File: src/rtl/core_dbg_pkg.sv
// Shared definitions for the core run monitor: halt causes, run FSM states, trace entry layout.
// Latency: n/a (constants and a width helper only).
// Backpressure: n/a.
package core_dbg_pkg;

   // Halt cause codes reported on halt_cause
   localparam logic [1:0] CAUSE_NONE    = 2'd0;
   localparam logic [1:0] CAUSE_ECALL   = 2'd1;
   localparam logic [1:0] CAUSE_EBREAK  = 2'd2;
   localparam logic [1:0] CAUSE_TIMEOUT = 2'd3;

   // Run-control FSM encoding
   typedef enum logic [1:0] {
      ST_IDLE   = 2'd0,
      ST_RUN    = 2'd1,
      ST_HALTED = 2'd2
   } run_state_e;

   // Trace entry is {pc, rd, data}; rd is a RISC-V register index
   localparam int REG_IDX_W = 5;

   // Total packed width of one trace entry for a given datapath width
   function automatic int trace_entry_w(input int xlen);
      return 2 * xlen + REG_IDX_W;
   endfunction

endpackage

File: src/rtl/trace_fifo.sv
// Synchronous FIFO with sync flush and a sticky overflow flag for dropped pushes.
// Latency: a pushed entry is visible at the head the cycle after the push.
// Backpressure: none; a push into a full FIFO without a pop is dropped and flagged.
module trace_fifo #(
   parameter int WIDTH = 69,
   parameter int DEPTH = 16
) (
   input  logic                       clk,
   input  logic                       rst_n,
   input  logic                       flush,
   input  logic                       push,
   input  logic [WIDTH-1:0]           push_dat,
   input  logic                       pop,
   output logic [WIDTH-1:0]           head_dat,
   output logic                       head_vld,
   output logic [$clog2(DEPTH)+1-1:0] level,
   output logic                       overflow
);

   localparam int PTR_W = $clog2(DEPTH);
   localparam int LVL_W = $clog2(DEPTH) + 1;

   logic [PTR_W-1:0] wr_ptr_q, wr_ptr_d;
   logic [PTR_W-1:0] rd_ptr_q, rd_ptr_d;
   logic [LVL_W-1:0] level_q, level_d;
   logic             overflow_q, overflow_d;
   logic [WIDTH-1:0] mem_q [DEPTH];

   logic full;
   logic empty;
   logic pop_ok;
   logic push_ok;
   logic mem_we;

   // Occupancy flags; a pop on a full FIFO frees the slot the simultaneous push needs
   always_comb begin
      full    = (level_q == LVL_W'(DEPTH));
      empty   = (level_q == '0);
      pop_ok  = pop && !empty;
      push_ok = push && (!full || pop_ok);
      mem_we  = push_ok && !flush;
   end

   // Next-state for pointers, level and sticky overflow; flush wins over everything
   always_comb begin
      wr_ptr_d   = wr_ptr_q;
      rd_ptr_d   = rd_ptr_q;
      level_d    = level_q;
      overflow_d = overflow_q;
      if (flush) begin
         wr_ptr_d   = '0;
         rd_ptr_d   = '0;
         level_d    = '0;
         overflow_d = 1'b0;
      end else begin
         // Power-of-two depth lets the pointers wrap by natural overflow
         if (push_ok) wr_ptr_d = wr_ptr_q + PTR_W'(1);
         if (pop_ok)  rd_ptr_d = rd_ptr_q + PTR_W'(1);
         level_d    = level_q + LVL_W'(push_ok) - LVL_W'(pop_ok);
         overflow_d = overflow_q | (push && !push_ok);
      end
   end

   // Pointer, level and overflow registers
   always_ff @(posedge clk or negedge rst_n) begin
      if (!rst_n) begin
         wr_ptr_q   <= '0;
         rd_ptr_q   <= '0;
         level_q    <= '0;
         overflow_q <= 1'b0;
      end else begin
         wr_ptr_q   <= wr_ptr_d;
         rd_ptr_q   <= rd_ptr_d;
         level_q    <= level_d;
         overflow_q <= overflow_d;
      end
   end

   // Entry storage; cleared on reset so the head reads zero after reset
   always_ff @(posedge clk or negedge rst_n) begin
      if (!rst_n) begin
         for (int i = 0; i < DEPTH; i++) mem_q[i] <= '0;
      end else if (mem_we) begin
         mem_q[wr_ptr_q] <= push_dat;
      end
   end

   // Head is read straight from storage
   always_comb begin
      head_dat = mem_q[rd_ptr_q];
      head_vld = !empty;
      level    = level_q;
      overflow = overflow_q;
   end

endmodule

File: src/rtl/core_run_monitor.sv
// Run-control FSM, cycle/retire counters, halt-cause capture and writeback trace for the core.
// Latency: status registered one cycle after the causing edge; trace head visible the cycle after push.
// Backpressure: none; trace entries are dropped (sticky trace_overflow) when the FIFO is full.
module core_run_monitor
   import core_dbg_pkg::*;
#(
   parameter int XLEN        = 32,
   parameter int CYCLE_W     = 64,
   parameter int TRACE_DEPTH = 16,
   parameter int TRACE_X0    = 0
) (
   input  logic                             clk,
   input  logic                             rst_n,
   input  logic                             start,
   input  logic                             clear,
   input  logic [CYCLE_W-1:0]               timeout_cycles,
   input  logic                             filter_en,
   input  logic [4:0]                       filter_rd,
   input  logic                             wb_wen,
   input  logic [4:0]                       wb_rd,
   input  logic [XLEN-1:0]                  wb_data,
   input  logic [XLEN-1:0]                  wb_pc,
   input  logic                             ecall_pulse,
   input  logic                             ebreak_pulse,
   input  logic [XLEN-1:0]                  halt_pc,
   output logic                             running,
   output logic                             halted,
   output logic [1:0]                       halt_cause,
   output logic [XLEN-1:0]                  halt_pc_q,
   output logic [CYCLE_W-1:0]               cycle_count,
   output logic [CYCLE_W-1:0]               retire_count,
   output logic                             trace_valid,
   output logic [XLEN-1:0]                  trace_pc,
   output logic [4:0]                       trace_rd,
   output logic [XLEN-1:0]                  trace_data,
   input  logic                             trace_pop,
   output logic [$clog2(TRACE_DEPTH)+1-1:0] trace_level,
   output logic                             trace_overflow
);

   localparam int ENTRY_W = trace_entry_w(XLEN);

   run_state_e         state_q, state_d;
   logic               running_q, halted_q;
   logic [CYCLE_W-1:0] cycle_count_q, cycle_count_d;
   logic [CYCLE_W-1:0] retire_count_q, retire_count_d;
   logic [1:0]         halt_cause_q, halt_cause_d;
   logic [XLEN-1:0]    halt_pc_d;

   logic               in_run;
   logic               timeout_hit;
   logic [1:0]         cause_evt;
   logic               halt_evt;
   logic               wb_counted;
   logic               trace_push;
   logic [ENTRY_W-1:0] push_entry;
   logic [ENTRY_W-1:0] head_entry;

   // Halt detection: ecall beats ebreak beats timeout; a restart suppresses the halt
   always_comb begin
      in_run      = (state_q == ST_RUN);
      timeout_hit = (timeout_cycles != '0) &&
                    (cycle_count_q == (timeout_cycles - CYCLE_W'(1)));
      cause_evt   = CAUSE_NONE;
      if (ecall_pulse)       cause_evt = CAUSE_ECALL;
      else if (ebreak_pulse) cause_evt = CAUSE_EBREAK;
      else if (timeout_hit)  cause_evt = CAUSE_TIMEOUT;
      halt_evt    = in_run && !start && (cause_evt != CAUSE_NONE);
   end

   // Writeback qualification: retire counts every non-x0 write, trace applies the x0 and rd filters
   always_comb begin
      wb_counted = wb_wen && (wb_rd != 5'd0);
      trace_push = in_run && !start && wb_wen &&
                   ((wb_rd != 5'd0) || (TRACE_X0 != 0)) &&
                   (!filter_en || (wb_rd == filter_rd));
      push_entry = {wb_pc, wb_rd, wb_data};
   end

   // Next FSM state; start takes priority over clear and over a same-cycle halt
   always_comb begin
      state_d = state_q;
      case (state_q)
         ST_IDLE:   if (start) state_d = ST_RUN;
         ST_RUN:    if (start) state_d = ST_RUN;
                    else if (halt_evt) state_d = ST_HALTED;
         ST_HALTED: if (start) state_d = ST_RUN;
                    else if (clear) state_d = ST_IDLE;
         default:   state_d = ST_IDLE;
      endcase
   end

   // Run-control FSM with registered running/halted status
   always_ff @(posedge clk or negedge rst_n) begin
      if (!rst_n) begin
         state_q   <= ST_IDLE;
         running_q <= 1'b0;
         halted_q  <= 1'b0;
      end else begin
         state_q   <= state_d;
         running_q <= (state_d == ST_RUN);
         halted_q  <= (state_d == ST_HALTED);
      end
   end

   // Counter and halt-capture next-state; counters freeze outside RUN and wrap silently
   always_comb begin
      cycle_count_d  = cycle_count_q;
      retire_count_d = retire_count_q;
      halt_cause_d   = halt_cause_q;
      halt_pc_d      = halt_pc_q;
      if (start) begin
         cycle_count_d  = '0;
         retire_count_d = '0;
         halt_cause_d   = CAUSE_NONE;
      end else if (in_run) begin
         cycle_count_d  = cycle_count_q + CYCLE_W'(1);
         retire_count_d = retire_count_q + CYCLE_W'(wb_counted);
         if (halt_evt) begin
            halt_cause_d = cause_evt;
            halt_pc_d    = halt_pc;
         end
      end
   end

   // Counter and halt-capture registers
   always_ff @(posedge clk or negedge rst_n) begin
      if (!rst_n) begin
         cycle_count_q  <= '0;
         retire_count_q <= '0;
         halt_cause_q   <= CAUSE_NONE;
         halt_pc_q      <= '0;
      end else begin
         cycle_count_q  <= cycle_count_d;
         retire_count_q <= retire_count_d;
         halt_cause_q   <= halt_cause_d;
         halt_pc_q      <= halt_pc_d;
      end
   end

   // Writeback trace buffer, flushed on every start
   trace_fifo #(
      .WIDTH (ENTRY_W),
      .DEPTH (TRACE_DEPTH)
   ) u_trace_fifo (
      .clk      (clk),
      .rst_n    (rst_n),
      .flush    (start),
      .push     (trace_push),
      .push_dat (push_entry),
      .pop      (trace_pop),
      .head_dat (head_entry),
      .head_vld (trace_valid),
      .level    (trace_level),
      .overflow (trace_overflow)
   );

   // Output unpacking
   always_comb begin
      running      = running_q;
      halted       = halted_q;
      halt_cause   = halt_cause_q;
      cycle_count  = cycle_count_q;
      retire_count = retire_count_q;
      trace_pc     = head_entry[ENTRY_W-1 -: XLEN];
      trace_rd     = head_entry[XLEN +: REG_IDX_W];
      trace_data   = head_entry[XLEN-1:0];
   end

endmodule

File: config.mk
export PLATFORM = ihp-sg13g2
export DESIGN_NAME = core_run_monitor
export DESIGN_NICKNAME = d
export VERILOG_FILES = /design/src/rtl/core_dbg_pkg.sv /design/src/rtl/trace_fifo.sv /design/src/rtl/core_run_monitor.sv
export SDC_FILE = /design/constraint.sdc
export NUM_CORES = 2
export LEC_CHECK = 0
export BUFFER_PORTS_ARGS = -buffer_cell sg13g2_buf_2
export CAP_MARGIN = 20
export CORE_ASPECT_RATIO = 1.75
export CORE_MARGIN = 20
export CORE_UTILIZATION = 50
export CTS_CLUSTER_DIAMETER = 100
export CTS_CLUSTER_SIZE = 7
export DETAILED_ROUTE_END_ITERATION = 10
export PLACE_DENSITY = 0.8
export SYNTH_ARGS = -nofsm -noshare
export SYNTH_HDL_FRONTEND = slang
export SYNTH_HIERARCHICAL = 1
export SYNTH_SLANG_ARGS = --single-unit
File: constraint.sdc
create_clock -name clk -period 2.7 [get_ports clk]
set_input_delay 0.405 -clock clk [delete_from_list [all_inputs] [get_ports clk]]
set_output_delay 0.405 -clock clk [all_outputs]
set_load 0.05 [all_outputs]
* Word-level counts from Yosys, hierarchy flattened
Cells that the tools add are included.
** Storage, ports and cells
- Bits in registers :: 1284
- Input bits :: 179
- Output and inout bits :: 240
- Logic and storage cells :: 106
** Operators by class
- $add $sub $neg :: 7
- Order comparisons :: 3
- Eq/ne operators :: 7
- Muxes and demuxes :: 28
- Bitwise logic cells :: 4
- Reduce and logical (&&, ||, !) cells :: 30
** Operators with widths (count)
- $bwmux 1104 :: 1
- $bmux 69 s4 :: 1
- $demux 69 s4 :: 1
- $mux 64 :: 4
- $mux 69 :: 3
- $add 64x1->64 :: 1
- $add 64x1->64 const B :: 1
- $eq 64x64->1 :: 1
- $reduce_bool 64->1 :: 1
- $sub 64x1->64 const B :: 1
- $mux 2 :: 11
- $mux 4 :: 4
- $logic_and 1x1->1 :: 12
- $ge 5x5->1 const B :: 2
- $not 4->5 :: 2
- $reduce_bool 2->1 :: 5
- $add 4x1->4 const B :: 2
- $pmux 2 s3 :: 1
- $add 5x1->5 :: 1
- $eq 5x5->1 :: 1
- $eq 5x5->1 const B :: 1
- $logic_not 1->1 :: 5
- $logic_not 5->1 :: 1
- $lt 5x1->1 const B :: 1
- 12 further kinds :: 15

* Logic depth before layout (Yosys ltp)
- Word-level depth :: 12
- Gate-level depth with buffers :: 16
- Depth with buffers taken out :: 10

* Hierarchy
Netlist, hierarchy kept.
** Modules (own cells, without submodules)
- trace_fifo :: instances 1, cells each 3294, area each 94945.6 um^2, seq. area each 54769.5 um^2
- core_run_monitor :: instances 1, cells each 1174, area each 18435.8 um^2, seq. area each 8034.2 um^2

* Worst setup path before layout
No wires, ideal clock.
- Kind :: in2reg
- Start :: in timeout_cycles[12]
- End :: reg halt_pc_q[10]
- Library setup time :: 0.121 ns
- Arrival :: 2.530 ns
- Required time :: 2.579 ns
- Setup slack :: 0.049 ns
- Cell stages on the path :: 16
- Buffers on the path :: 6
- Cell sequence :: buf_1 -> nor4_1 -> nand2_1 -> buf_2 -> or4_1 -> buf_1 -> buf_2 -> nor4_1 -> mux2_1 -> nor4_1 -> nand4_1 -> nor4_2 -> o21ai_1 -> buf_4 -> buf_8 -> mux2_1
** On the way
- Word-level cells in the longest chain between the ends :: 9
- Elaborated cells between the ends (all ways) :: 10
- Classes of those cells :: add/sub: 1; eq/ne: 1; mux: 3; reduce/logical: 5
** RTL lines
- from (decl) :: RTL line core_run_monitor.sv:16 : input logic [CYCLE_W-1:0] timeout_cycles,
- $sub 64x1->64 :: RTL line core_run_monitor.sv:63 : (cycle_count_q == (timeout_cycles - CYCLE_W'(1)));
- $eq 64x64->1 :: RTL line core_run_monitor.sv:63
- $logic_and 1x1->1 (*) :: RTL line core_run_monitor.sv:62 : timeout_hit = (timeout_cycles != '0) &&
- $mux 2 (*) :: RTL line core_run_monitor.sv:67 : else if (timeout_hit) cause_evt = CAUSE_TIMEOUT;
- $mux 2 (*) :: RTL line core_run_monitor.sv:66 : else if (ebreak_pulse) cause_evt = CAUSE_EBREAK;
- $mux 2 (*) :: RTL line core_run_monitor.sv:65 : if (ecall_pulse) cause_evt = CAUSE_ECALL;
- $reduce_bool 2->1 (*) :: RTL line core_run_monitor.sv:68 : halt_evt = in_run && !start && (cause_evt != CAUSE_NONE);
- $logic_and 1x1->1 (*) :: RTL line core_run_monitor.sv:68
- $reduce_and 3->1 (no line) (*)
- to (signal assigned) :: RTL line core_run_monitor.sv:137 : halt_pc_q <= halt_pc_d;
- to (decl) :: RTL line core_run_monitor.sv:29 : output logic [XLEN-1:0] halt_pc_q,
Mark *: on every way between the ends. The rest lies on a longest branch, timed or not.
A chain may end at the register's enable or synchronous reset.

* Worst setup path after layout
- Start :: reg u_trace_fifo.rd_ptr_q[0]
- End :: out trace_pc[9]
** On the way
- Word-level cells in the longest chain between the ends :: 4
** RTL lines
- from (decl) :: RTL line trace_fifo.sv:24 : logic [PTR_W-1:0] rd_ptr_q, rd_ptr_d;
- from (signal assigned) :: RTL line trace_fifo.sv:73 : rd_ptr_q <= rd_ptr_d;
- $not 4->5 (implied by the code) :: RTL line trace_fifo.sv:90 : head_dat = mem_q[rd_ptr_q];
- $bmux 69 s4 :: RTL line trace_fifo.sv:90
- $mux 69 (implied by the code) (2 in a row) :: RTL line trace_fifo.sv:90
- to (decl) :: RTL line core_run_monitor.sv:33 : output logic [XLEN-1:0] trace_pc,
Every way passes these cells. The select of a mux whose other input is x is not followed.

==> impl_metrics.ini <==
[status]
status = complete, but fails checks
violations = fanout limit

[drt]
final_antenna_net_count = 0
drtIter0Drc = 2484
first_pass_iters = 5
via_per_inst = 7.39
vias = 41200
drc_errors = 0
drt-total-wl_um = 244000
wire_per_inst_um = 43.8

[cts]
clock-root-buffer = buf_16
cts_buffer_depth = 4
cts_sinks = 1282
numCtsBuffers = 234
clk_pin_slew_ps = 20
clock_latency_ps = 440
tritoncts = done
htreeDepth = 5

[synthesis]
yosysWarnings = 4
synth-main-ff-cell = dfrbpq_1
syn_area_um2 = 113000
synth-compound-area-share_pct = 1.49
ys_types = 38
synth_comb_area_leader = multiplexers
synthXorXnorAreaFrac_pct = 2.48
synth_nets = 4647
yosys.area_share.simple_pct = 6.94
ys_seq_area_share_pct = 55.4
avgSynthCellArea_um2 = 25.4
ys_ff_latch = 1282
synth.area.mux_share_pct = 27.6
syn_inst = 4468

[sta]
period_needed_ps = 2530
rsz0062_at_grt = yes
fanout_violations = 1
worst_slack_ps = 170
tightestPinTransition_ps = 767
hold_viol = 0
clock-skew-final_ps = 16.7
fin_crit_sh_pct = 93.7
relSlewSlack_pct = 69.4
setup_viol = 0
maxSlewViolCount = 0
max_freq_mhz = 395

[finish]
layout-drive-gt1-share_pct = 18.8
multi_input_area_um2 = 43700
diodes = 0
nFillCells = 10000
area_delta_synth_final_pct = 17.0
seq_area_um2 = 62800
fin_nets = 5743

[placed_design]
place_congestion = 0.605
io_buffers = 418
dp_hpwl_um = 184000
dp_slack_ps = -82.8

[floorplanning]
tapCellCount = 0
die_width_um = 400
rows = 165
ioPinCount = 419
die_area_um2 = 268000
die_h_um = 670
coreArea_um2 = 224000
initial_core_util_pct = 50.6

[pwr]
powerDensity_nw_per_um2 = 380
cellLeakagePower_nw = 6920
power_mw = 50.4
ir_worst_vdd_v = 0.00748

[worst_setup_path]
crit_type = reg2out
worstSetupEndpointType = output pin
cpLargestDelayFamily = buffers and inverters
path_max_fanout = 8
cp_slowest_cell = dfrbpq_2
path_buf_inv = 5
cp-start-kind = register
slowest_delay_ps = 290
crit_chain = buf_8, buf_8, buf_1, buf_2, mux4_1, nor2_1, nor4_1, buf_2
critPathArrivalTime_ps = 2130
cp.required_ps = 2300

[global_route]
grt_pass1_wl_um = 357000
overflow = 0
antenna_found_initial = 4
grt_util_all_layers_pct = 11.5
grt_pass1_vias = 43100
grt_max_degree = 17

[hold_path]
hp-class = in2reg

[run]
maxCapViolCount = 0
## placed cells by master, fill, tap and decap left out, types with 4 or more instances in the layout
| master | instances |
|---|---|
| buf_4 | 41 |
| buf_1 | 569 |
| nor3_1 | 51 |
| a21oi_2 | 4 |
| or4_1 | 10 |
| dfrbpq_1 | 1279 |
| buf_8 | 132 |
| xnor2_1 | 124 |
| nand2b_1 | 22 |
| nor4_1 | 71 |
| nor2b_1 | 30 |
| nor2_1 | 370 |
| buf_16 | 288 |
| a21o_1 | 11 |
| xor2_1 | 70 |
| a22oi_1 | 60 |
| and4_1 | 12 |
| nand3_1 | 68 |
| a21oi_1 | 48 |
| or3_1 | 8 |
| nand3b_1 | 9 |
| and3_1 | 9 |
| buf_2 | 532 |
| nand2_1 | 103 |
| and2_1 | 32 |
| mux4_1 | 276 |
| a221oi_1 | 10 |
| nor4_2 | 16 |
| inv_1 | 51 |
| nand2_2 | 19 |
| nand4_1 | 37 |
| o21ai_1 | 29 |
| or2_1 | 21 |
| mux2_1 | 1146 |
## synthesized netlist by cell type (60+ instances only)
cell type,n,area share (%)
a22oi_1,60,0.57
buf_1,223,1.4
buf_2,61,0.49
buf_8,117,2.4
dfrbpq_1,1282,55
mux2_1,1146,18
mux4_1,276,9.3
nand2_1,105,0.67
nand3_1,68,0.54
nor2_1,370,2.4
nor4_1,75,0.72
xnor2_1,124,1.6
xor2_1,70,0.90
## repair_timing
action | CTS | global route
setup endpoints to repair | 35 | 36
gates resized for setup | 11 | 16
setup buffers | 0 | 0
hold buffers | 0 | 0
## worst paths after layout
path,startpoint,end,slack [ps],cells after the start
max,u_trace_fifo/rd_ptr_q[0]$_DFFE_PN0P_,trace_pc[9],170,8
min,halt_pc[10],halt_pc_q[10]$_DFFE_PN0P_,160,2
max reg2reg,retire_count[5]$_DFFE_PN0P_,retire_count[63]$_DFFE_PN0P_,360,13
min reg2reg,u_trace_fifo/overflow$_DFF_PN0_,u_trace_fifo/overflow$_DFF_PN0_,300,2
max in group asynchronous,rst_n,u_trace_fifo/mem_q[128]$_DFFE_PN0P_,1390,6
min in group asynchronous,rst_n,retire_count[34]$_DFFE_PN0P_,500,2
## power breakdown
| part | internal [mW] | total [mW] | switching (mW) |
|---|---|---|---|
| logic | 2.14 | 4.66 | 2.52 |
| registers | 26.4 | 26.6 | 0.210 |
| clock network | 13.0 | 19.1 | 6.07 |
## cell families after synthesis
| family | count (synthesis) |
|---|---|
| AO/OA/AOI/OAI | 162 |
| multiplexers | 1422 |
| buffers and inverters | 514 |
| XOR/XNOR | 194 |
| AND/OR/NAND/NOR | 894 |
| flip-flops | 1282 |
## area by class of cell
class                           instances  share of cell area, %
Clock buffer                          242                   8.28
Inverter                               54                  0.229
Timing Repair Buffer                 1320                   11.1
Sequential cell                      1282                   47.4
Clock inverter                          2                 0.0164
Multi-Input combinational cell       2672                   33.0
## per-layer routing
metal	wire length, um	part of all wire, %	vias up	global-route usage [%]
Metal1	-	-	19600	-
Metal2	131000	54	20300	29.2
Metal3	102000	42	1267	17.3
Metal4	10300	4.2	28	0.657
Metal5	262	0.11	-	0
## stage by stage
step	TNS [ps]	std cells	instance area (um^2)	util (%)	hold slack [ps]
finish	0	5572	133000	59.1	163
global route	-71.5	5572	133000	59.1	1.74
CTS	0	5572	133000	59.1	10.1
detailed placement	-9180	5328	122000	54.2	302
global placement	-7280	5328	122000	54.2	284
floorplan	0	4468	113000	-	299
## state kept, by name, indices dropped and copies added (netlist names)
register and count:
u_trace_fifo/rd_ptr_q 4, u_trace_fifo/mem_q 1104, cycle_count 64, halted 1
halt_pc_q 32, u_trace_fifo/level 5, retire_count 64, halt_cause 2
u_trace_fifo/wr_ptr_q 4, state_q 1, u_trace_fifo/overflow 1
No activity file was read; power rests on OpenSTA's default activity.
